$ cat src/rtl/fifo_tx_pkg.sv
// Shared types and line levels for the FIFO nibble transmitter.
// FIFO_TX_PARITY_EN adds the PARITY state to the state enum.
package fifo_tx_pkg;

  typedef enum logic [2:0] {
    IDLE  = 3'd0,
    REQ   = 3'd1,
    WAIT  = 3'd2,
    START = 3'd3,
    DATA  = 3'd4,
`ifdef FIFO_TX_PARITY_EN
    PARITY = 3'd5,
`endif
    STOP  = 3'd6
  } state_t;

  localparam logic TX_IDLE_LEVEL  = 1'b1;
  localparam logic TX_START_LEVEL = 1'b0;

endpackage

$ cat src/rtl/fifo_tx_baud_cnt.sv
// Bit-period counter: counts CLKS_PER_BIT clocks, flags the last one, and
// restarts on a synchronous clear or after each completed bit.
module fifo_tx_baud_cnt #(
  parameter int CLKS_PER_BIT = 4
) (
  input  logic clk,
  input  logic rst,
  input  logic clear,
  output logic bit_done
);

  localparam int CW = (CLKS_PER_BIT > 1) ? $clog2(CLKS_PER_BIT) : 1;
  localparam logic [CW-1:0] LAST = CW'(CLKS_PER_BIT - 1);

  logic [CW-1:0] cnt;

  always_ff @(posedge clk or posedge rst) begin
    if (rst) begin
      cnt <= '0;
    end else if (clear || bit_done) begin
      cnt <= '0;
    end else begin
      cnt <= cnt + 1'b1;
    end
  end

  assign bit_done = (cnt == LAST);

endmodule

$ cat src/rtl/fifo_nibble_tx.sv
// Pops nibbles from the 4-bit FIFO and sends each as a start/data/stop frame.
// Define FIFO_TX_PARITY_EN to insert an even-parity bit before the stop bit.
module fifo_nibble_tx
  import fifo_tx_pkg::*;
#(
  parameter int DATA_W       = 4,
  parameter int CLKS_PER_BIT = 4
) (
  input  logic              clk,
  input  logic              rst,
  input  logic              tx_en,
  input  logic              fifo_empty,
  input  logic [DATA_W-1:0] fifo_data,
  output logic              fifo_rnw,
  output logic              fifo_enable,
  output logic              tx,
  output logic              busy
);

  localparam int BW = $clog2(DATA_W + 1);
  localparam logic [BW-1:0] LAST_BIT = BW'(DATA_W - 1);

  state_t            state, state_next;
  logic [DATA_W-1:0] shift, shift_next;
  logic [BW-1:0]     bit_cnt, bit_cnt_next;
  logic              tx_next, busy_next, enable_next, rnw_next;
  logic              bit_done, baud_clear;
`ifdef FIFO_TX_PARITY_EN
  logic              parity, parity_next;
`endif

  // The bit period restarts whenever the FSM changes state.
  assign baud_clear = (state_next != state);

  fifo_tx_baud_cnt #(
    .CLKS_PER_BIT(CLKS_PER_BIT)
  ) u_baud (
    .clk      (clk),
    .rst      (rst),
    .clear    (baud_clear),
    .bit_done (bit_done)
  );

  always_comb begin
    state_next   = state;
    shift_next   = shift;
    bit_cnt_next = bit_cnt;
    tx_next      = tx;
    enable_next  = 1'b0;
    rnw_next     = 1'b1;
    busy_next    = 1'b0;
`ifdef FIFO_TX_PARITY_EN
    parity_next  = parity;
`endif
    case (state)
      IDLE: begin
        if (tx_en && !fifo_empty) begin
          state_next  = REQ;
          enable_next = 1'b1;
          rnw_next    = 1'b0;
        end
      end
      REQ: state_next = WAIT;
      WAIT: begin
        // FIFO read data is only trusted in this cycle.
        shift_next   = fifo_data;
        bit_cnt_next = '0;
`ifdef FIFO_TX_PARITY_EN
        parity_next  = 1'b0;
`endif
        tx_next      = TX_START_LEVEL;
        state_next   = START;
      end
      START: begin
        if (bit_done) begin
          tx_next    = shift[0];
          state_next = DATA;
        end
      end
      DATA: begin
        if (bit_done) begin
          shift_next = shift >> 1;
`ifdef FIFO_TX_PARITY_EN
          parity_next = parity ^ shift[0];
`endif
          if (bit_cnt == LAST_BIT) begin
`ifdef FIFO_TX_PARITY_EN
            tx_next    = parity ^ shift[0];
            state_next = PARITY;
`else
            tx_next    = TX_IDLE_LEVEL;
            state_next = STOP;
`endif
          end else begin
            bit_cnt_next = bit_cnt + 1'b1;
            tx_next      = shift_next[0];
          end
        end
      end
`ifdef FIFO_TX_PARITY_EN
      PARITY: begin
        if (bit_done) begin
          tx_next    = TX_IDLE_LEVEL;
          state_next = STOP;
        end
      end
`endif
      STOP: begin
        if (bit_done) state_next = IDLE;
      end
      default: begin
        tx_next    = TX_IDLE_LEVEL;
        state_next = IDLE;
      end
    endcase
    busy_next = (state_next != IDLE);
  end

  always_ff @(posedge clk or posedge rst) begin
    if (rst) begin
      state       <= IDLE;
      shift       <= '0;
      bit_cnt     <= '0;
      tx          <= TX_IDLE_LEVEL;
      busy        <= 1'b0;
      fifo_enable <= 1'b0;
      fifo_rnw    <= 1'b1;
`ifdef FIFO_TX_PARITY_EN
      parity      <= 1'b0;
`endif
    end else begin
      state       <= state_next;
      shift       <= shift_next;
      bit_cnt     <= bit_cnt_next;
      tx          <= tx_next;
      busy        <= busy_next;
      fifo_enable <= enable_next;
      fifo_rnw    <= rnw_next;
`ifdef FIFO_TX_PARITY_EN
      parity      <= parity_next;
`endif
    end
  end

endmodule

$ cat config.mk
export PLATFORM = ihp-sg13g2
export DESIGN_NAME = fifo_nibble_tx
export DESIGN_NICKNAME = d
export VERILOG_FILES = /design/src/rtl/fifo_tx_pkg.sv /design/src/rtl/fifo_tx_baud_cnt.sv /design/src/rtl/fifo_nibble_tx.sv
export SDC_FILE = /design/constraint.sdc
export NUM_CORES = 1
export LEC_CHECK = 0
export BUFFER_PORTS_ARGS = -buffer_cell sg13g2_buf_2
export CAP_MARGIN = 15
export CORE_AREA = 20 20 83 86
export CTS_CLUSTER_SIZE = 5
export DETAILED_ROUTE_END_ITERATION = 8
export DIE_AREA = 0 0 103 106
export GPL_ROUTABILITY_DRIVEN = 0
export PLACE_DENSITY = 0.62
export SYNTH_ARGS = -nofsm -noshare
export SYNTH_HDL_FRONTEND = slang
export SYNTH_SLANG_ARGS = --single-unit
$ cat constraint.sdc
create_clock -name clk -period 1 [get_ports clk]
set_input_delay 0.1 -clock clk [delete_from_list [all_inputs] [get_ports clk]]
set_output_delay 0.1 -clock clk [all_outputs]
set_load 0.01 [all_outputs]
==> results of run 1 <==
[power by group]
part	switching, mW	internal [mW]	total (mW)
logic	0.334	0.352	0.686
registers	0.102	1.15	1.25
clock network	0.142	0.0989	0.241
[timing repair]
action                                  4_1_cts  5_1_grt
hold buffers                                  0        0
resized for setup                             2        8
pin swaps                                     2        3
setup buffers                                 2        3
endpoints found under the setup margin        3       12
[cells in the final DEF (no fill, tap or decap)]
cell	netlist	routed
nor2b_1	4	2
a21o_1	1	1
buf_2	0	17
a21oi_1	7	5
a21oi_2	0	2
nand3_1	2	2
nand2_2	0	1
a221oi_1	2	2
xor2_1	1	1
nand2b_1	4	4
dfrbpq_1	16	13
inv_1	6	6
nor4_2	0	2
and2_1	2	2
nor2_1	7	7
a22oi_1	1	1
nand2_1	5	4
or3_1	1	1
nor2b_2	1	3
o21ai_1	8	8
buf_1	0	16
nor4_1	3	1
nor3_1	1	1
mux2_1	8	8
dfrbpq_2	0	3
nor2_2	1	1
or2_1	2	2
[worst min-delay path, delay by kind of cell]
family,cells,cell delay [ns]
buffers and inverters,1,0.06
AND/OR/NAND/NOR,2,0.10
[synthesized netlist by cell type (all sizes together)]
library cell | n | area share (%)
nor3 | 1 | 0.60
a221oi | 2 | 1.9
a21o | 1 | 0.84
nor2 | 8 | 4.1
a22oi | 1 | 0.72
nand2b | 4 | 2.4
inv | 6 | 2.2
or2 | 2 | 1.2
mux2 | 8 | 9.6
or3 | 1 | 0.84
and2 | 2 | 1.2
dfrbpq | 16 | 52
buf | 3 | 3.5
o21ai | 8 | 4.8
nand3 | 2 | 1.2
a21oi | 7 | 4.2
nor4 | 3 | 2.2
xor2 | 1 | 0.96
nand2 | 5 | 2.4
nor2b | 5 | 3.2
[kinds of logic (layout without fill, tap and decap cells)]
| group | after synthesis | in the layout | share of synthesized area [%] |
|---|---|---|---|
| buffers and inverters | 9 | 39 | 5.649 |
| multiplexers | 8 | 8 | 9.616 |
| AND/OR/NAND/NOR | 33 | 33 | 19.35 |
| AO/OA/AOI/OAI | 19 | 19 | 12.50 |
| XOR/XNOR | 1 | 1 | 0.9616 |
| flip-flops | 16 | 16 | 51.92 |
[sequential cells by signal, indices dropped and copies added, names as in the netlist]
register / cells
fifo_enable: 1
bit_cnt: 3
u_baud.cnt: 2
tx: 1
fifo_rnw: 1
state: 3
busy: 1
shift: 4
[through the flow]
| step | utilization, % | hold slack, ns | worst slack, ns | power, mW |
|---|---|---|---|---|
| finish | 47.07 | 0.1157 | 0.02480 | 2.181 |
| global route | 47.07 | 0.1042 | -0.03584 | 2.315 |
| CTS | 45.29 | 0.1215 | -0.01102 | 2.144 |
| detailed placement | 43.61 | 0.2890 | 0.01801 | 1.889 |
| floorplan | - | 0.2254 | 0.1009 | 1.740 |
| global placement | 43.61 | 0.2830 | 0.06009 | 1.875 |
[area by class of cell]
type	count	share of cell area [%]
multi-input combinational	61	38.51
inverter	6	1.839
sequential	16	44.43
clock buffer	5	2.554
timing repair buffer	28	12.67
[per-layer routing]
layer | share of wire, % | wire length (um) | vias to the layer above
Metal5 | 0.22 | 6 | -
Metal2 | 59 | 1587 | 327
Metal3 | 39 | 1045 | 8
Metal1 | - | - | 372
Metal4 | 2.1 | 57 | 3
[final timing paths]
check / cells past startpoint / end / slack, ns / from
setup / recovery: 5 / bit_cnt[0] / 0.02 / state[2]
hold / removal: 3 / fifo_enable / 0.12 / tx_en
setup reg to reg: 5 / bit_cnt[0] / 0.02 / state[2]
hold reg to reg: 2 / bit_cnt[2] / 0.31 / bit_cnt[2]
max in group asynchronous: 3 / bit_cnt[2] / 0.57 / rst
min in group asynchronous: 2 / fifo_enable / 0.22 / rst
==> impl_metrics.tcl, run 1 <==
set metrics [dict create \
    finalSetupViolations 0 \
    finalHoldViolations 0 \
    antenna_found_initial 0 \
    first_pass_iters 4 \
    cts_buffers 5 \
    clkSinkCount 16 \
    criticalPathCategory "reg -> reg" \
    critPathMaxStageDelay_ns 0.22 \
    grt_busiest_layer "Metal2" \
    syn2layout_area_growth_pct 17.67 \
    yosys_warnings 1 \
    crit_buf_inv 2 \
    initial_utilization_pct 40.00 \
    stdcell_count 116 \
    fin_area_sq_um 1776 \
    grt_start_max_net_pins 9 \
    cts_root_buf "buf_2" \
    finClkSkew_ns 0.01016 \
    final-max-slew-violation-count 0 \
    num_vias 710 \
    use_metal3_pct 5.563 \
    use_metal4_pct 0 \
    netlist_instances 86 \
    crit_family "simple AND/OR/NAND/NOR gates" \
    cap_violations 0 \
    max_slew.worst_pin.slew_ns 0.1786 \
    antenna_cells 0 \
    drive_above_1_share_pct 25.00 \
    ant_nets 0 \
    layout.nets 126 \
    grt_usage_pct 3.863 \
    required_ns 1.04 \
    power_leakage_nw 131.4 \
    vdd_drop_max_mv 8.515 \
    arrival_ns 1.02 \
    die_w_um 103 \
    regArea_sq_um 789.3 \
    status "completed" \
    ys_seq_elements 16 \
    cts_tree "built" \
    fp.coreArea_sq_um 3774 \
    tns_ns 0 \
    grt_pass1_wl_mm 4.413 \
    clock_latency_ns 0.19 \
    min_period_ns 0.9752 \
    wirelength_mm 2.696 \
    dieArea_sq_um 10920 \
    h-tree-depth 2 \
    hpwl_mm 1.991 \
    n_tap_cell 0 \
    cts.clk_slew.worst_paths_ns 0.06 \
    period_share_pct 97.52 \
    fill_cells 236 \
    die_h_um 106 \
    routedWlPerCell_um 23.24 \
    overflow 0 \
    place_area_sq_um 1646 \
    drtIter0Drc 39 \
    max-slew-margin-rel_pct 92.88 \
    multi_input_area_sq_um 684.0 \
    viasPerCell 6.121 \
    syn_nets 94 \
    post-place-cells 106 \
    clk_path_buf_depth 2 \
    synth.distinct_cells 23 \
    io_buffers 11 \
    ios 12 \
    synth_area_sq_um 1510 \
    metal2_usage_pct 10.67 \
    cp-end-kind "flop" \
    rsz0062_at_grt "true" \
    critPathSlowestCell "dfrbpq_2" \
    fmax_mhz 1025 \
    power_density_nw_per_um2 1228 \
    worstPathMaxFanout 5 \
    cp-start-kind "flop" \
    crit_top_cell "buf_1" \
    drc 0 \
    rows 16 \
    drv_fanout 0 \
    grt_pass1_vias 728 \
    crit_chain "buf_1 > buf_1 > nor2b_2 > nand2_2 > a221oi_1" \
    ys_seq_area_share_pct 51.92 \
    avgSynthCellArea_sq_um 17.55 \
    holdCritPathClass "in -> reg" \
]
(Power assumes the default switching activity.)
==> run 2, diff against run 1 <==
PLACE_DENSITY = 0.63   (was 0.62)
SYNTH_HIERARCHICAL = 1   (was unset)
==> run 2 against run 1 <==
Net effect: sequential cell count is the same; final cell count shrank 2.6%; power shrank 3.0%; non-clock buffer count did not move; via count down 7.0%; hold slack worse by 0.00079 ns; largest cell class unchanged.
==> impl_metrics.tcl, run 2 <==
set metrics [dict create \
    status "completed" \
    largest_reg_flops 4 \
    critPathSlowestCell "dfrbpq_1" \
    syn_nets 91 \
    cts_root_buf "buf_2" \
    io_buffers 11 \
    ys_seq_area_share_pct 51.25 \
    drc 0 \
    required_ns 1.07 \
    drive_above_1_share_pct 29.20 \
    place_ws_ns -0.02461 \
    wirelength_mm 2.567 \
    ys_seq_elements 16 \
    first_pass_iters 2 \
    arrival_ns 1.02 \
    reg.largest.list "shift (4), bit_cnt (3), state (3)" \
    drtIter0Drc 34 \
    synth_commonest_cells "dfrbpq_1, inv_1, nor2_1, o21ai_1" \
    fin_util_pct 46.92 \
    hold_buffers 0 \
    hpwl_mm 1.985 \
    overflow 0 \
    final_cell_mix "buf_2, dfrbpq_1, buf_1, inv_1" \
    min_period_ns 0.9493 \
    syn2layout_area_growth_pct 15.78 \
    critPathMaxStageDelay_ns 0.22 \
    grt_start_max_net_pins 9 \
    crit_buf_inv 1 \
    clk_path_buf_depth 2 \
    yosysTopAreaCellShare_pct 51.25 \
    ios 12 \
    antenna_cells 0 \
    criticalPathCategory "reg -> reg" \
    p_int_mw 1.599 \
    vdd_drop_max_mv 7.776 \
    n_tap_cell 0 \
    wl_metal4_um 34 \
    holdCritPathClass "in -> reg" \
    die_w_um 103 \
    grt_usage_pct 3.603 \
    fp.coreArea_sq_um 3774 \
    regMostFlops "shift" \
    power.switching_mw 0.5170 \
    netlist.top_cell.by_area "dfrbpq_1" \
    cts.clk_slew.worst_paths_ns 0.05 \
    yosysMostFrequentCell "dfrbpq_1" \
    cts_buffers 5 \
    ant_nets 0 \
    grt_pass1_vias 680 \
    final-max-slew-violation-count 0 \
    h-tree-depth 2 \
    pwr-share-comb_pct 30.8 \
    rows 16 \
    fmax_mhz 1053 \
    worstPathMaxFanout 5 \
    max_slew.worst_pin.slew_ns 0.2242 \
    final_common_cell "buf_2" \
    crit_family "simple AND/OR/NAND/NOR gates" \
    cp-end-kind "flop" \
    antenna_found_initial 0 \
    clock_latency_ns 0.18 \
    ys.flop_type "dfrbpq_1" \
    max-slew-margin-rel_pct 91.06 \
    yosys_warnings 4 \
    viasPerCell 5.841 \
    wl_metal3_mm 1.145 \
    power_mw 2.116 \
    cts_tree "built" \
    synth_area_sq_um 1530 \
    wl_metal2_mm 1.387 \
    drv_fanout 0 \
    clock_power_share_pct 11.1 \
    swShare_pct 24.43 \
    setup_slack_ns 0.05065 \
    tns_ns 0 \
    netlist_instances 83 \
    routedWlPerCell_um 22.72 \
    crit_chain "or2_2 > nor4_2 > buf_2 > nor2b_2 > mux2_1" \
    cap_violations 0 \
    num_vias 660 \
    power_density_nw_per_um2 1195 \
    period_share_pct 94.93 \
    post-place-cells 106 \
    power_leakage_nw 131.5 \
    rsz0062_at_grt "false" \
    synth.distinct_cells 26 \
    synthTopCellsByArea "dfrbpq_1, mux2_1, mux2_2" \
    dieArea_sq_um 10920 \
    clkSinkCount 16 \
    initial_utilization_pct 40.53 \
    stdcell_count 113 \
    power_frac_seq_pct 58.1 \
    finalSetupViolations 0 \
    finClkSkew_ns 0.009868 \
    cp-start-kind "flop" \
    layout.nets 123 \
    finalHoldViolations 0 \
    avgSynthCellArea_sq_um 18.43 \
    die_h_um 106 \
    grt_pass1_wl_mm 4.060 \
]
==> run 2: cell types whose count changed after synthesis, sizes merged, moves of 2 or more <==
cell    previous run  this run
a22oi              1         3
inv                6         8
nand3b             0         2
o21ai              8         6
a21o               1         3
nor2               8         6
nor2b              5         1
==> run 2: routing by layer <==
| metal | vias to the layer above | part of all wire (%) | global-route usage (%) |
|---|---|---|---|
| Metal4 | 0 | 1.3 | 0 |
| Metal2 | 290 | 54 | 8.782 |
| Metal3 | 11 | 45 | 6.024 |
| Metal5 | - | 0 | 0 |
| Metal1 | 359 | - | - |
==> run 2: power by group through the flow <==
stage               Combinational (mW)  Sequential [mW]  Clock [mW]
global route                     0.715             1.25       0.272
finish                           0.651             1.23       0.236
global placement                 0.620             1.23           0
CTS                              0.640             1.22       0.244
floorplan                        0.501             1.21           0
detailed placement               0.637             1.24           0
==> run 2: final cells by class <==
cell class	count	area (sq um)
sequential	16	787.5
clock buffer	5	45.36
fill	236	2003
inverter	8	43.55
timing repair buffer	28	252.2
multi-input combinational	56	642.3
==> run 2: worst reg2reg max path, stage delays in order, from the launching register on <==
cell      delay [ns]
dfrbpq_1        0.22
or2_2           0.17
nor4_2          0.15
buf_2           0.14
nor2b_2         0.03
mux2_1          0.13
==> run 2: kinds of logic after synthesis <==
kind of cell	count (synthesis)	synth area share [%]
xor+xnor	1	0.9491
mux	9	11.15
buf+inv	11	6.881
compound gates	19	13.04
flops	16	51.25
simple gates	27	16.73
==> run 2: final timing paths <==
kind                                from  slack (ns)  cells past startpoint             to
setup / recovery                state[0]        0.05                      5     bit_cnt[0]
hold / removal              fifo_data[3]        0.11                      3       shift[3]
setup reg to reg                state[0]        0.05                      5     bit_cnt[0]
hold reg to reg            u_baud/cnt[0]        0.27                      1  u_baud/cnt[0]
max in group asynchronous            rst        0.56                      3       shift[1]
min in group asynchronous            rst        0.14                      2  u_baud/cnt[0]
==> run 2: timing repair <==
action | 4_1_cts | 5_1_grt
pin swaps | 1 | 0
endpoints found under the setup margin | 2 | 9
setup buffers | 2 | 0
resized for setup | 0 | 5
==> run 2: through the flow <==
step	hold WS [ns]	cell area (sq um)
CTS	0.1108	1758
floorplan	0.1875	1530
detailed placement	0.2711	1696
finish	0.1149	1771
global placement	0.2676	1696
global route	0.1152	1771
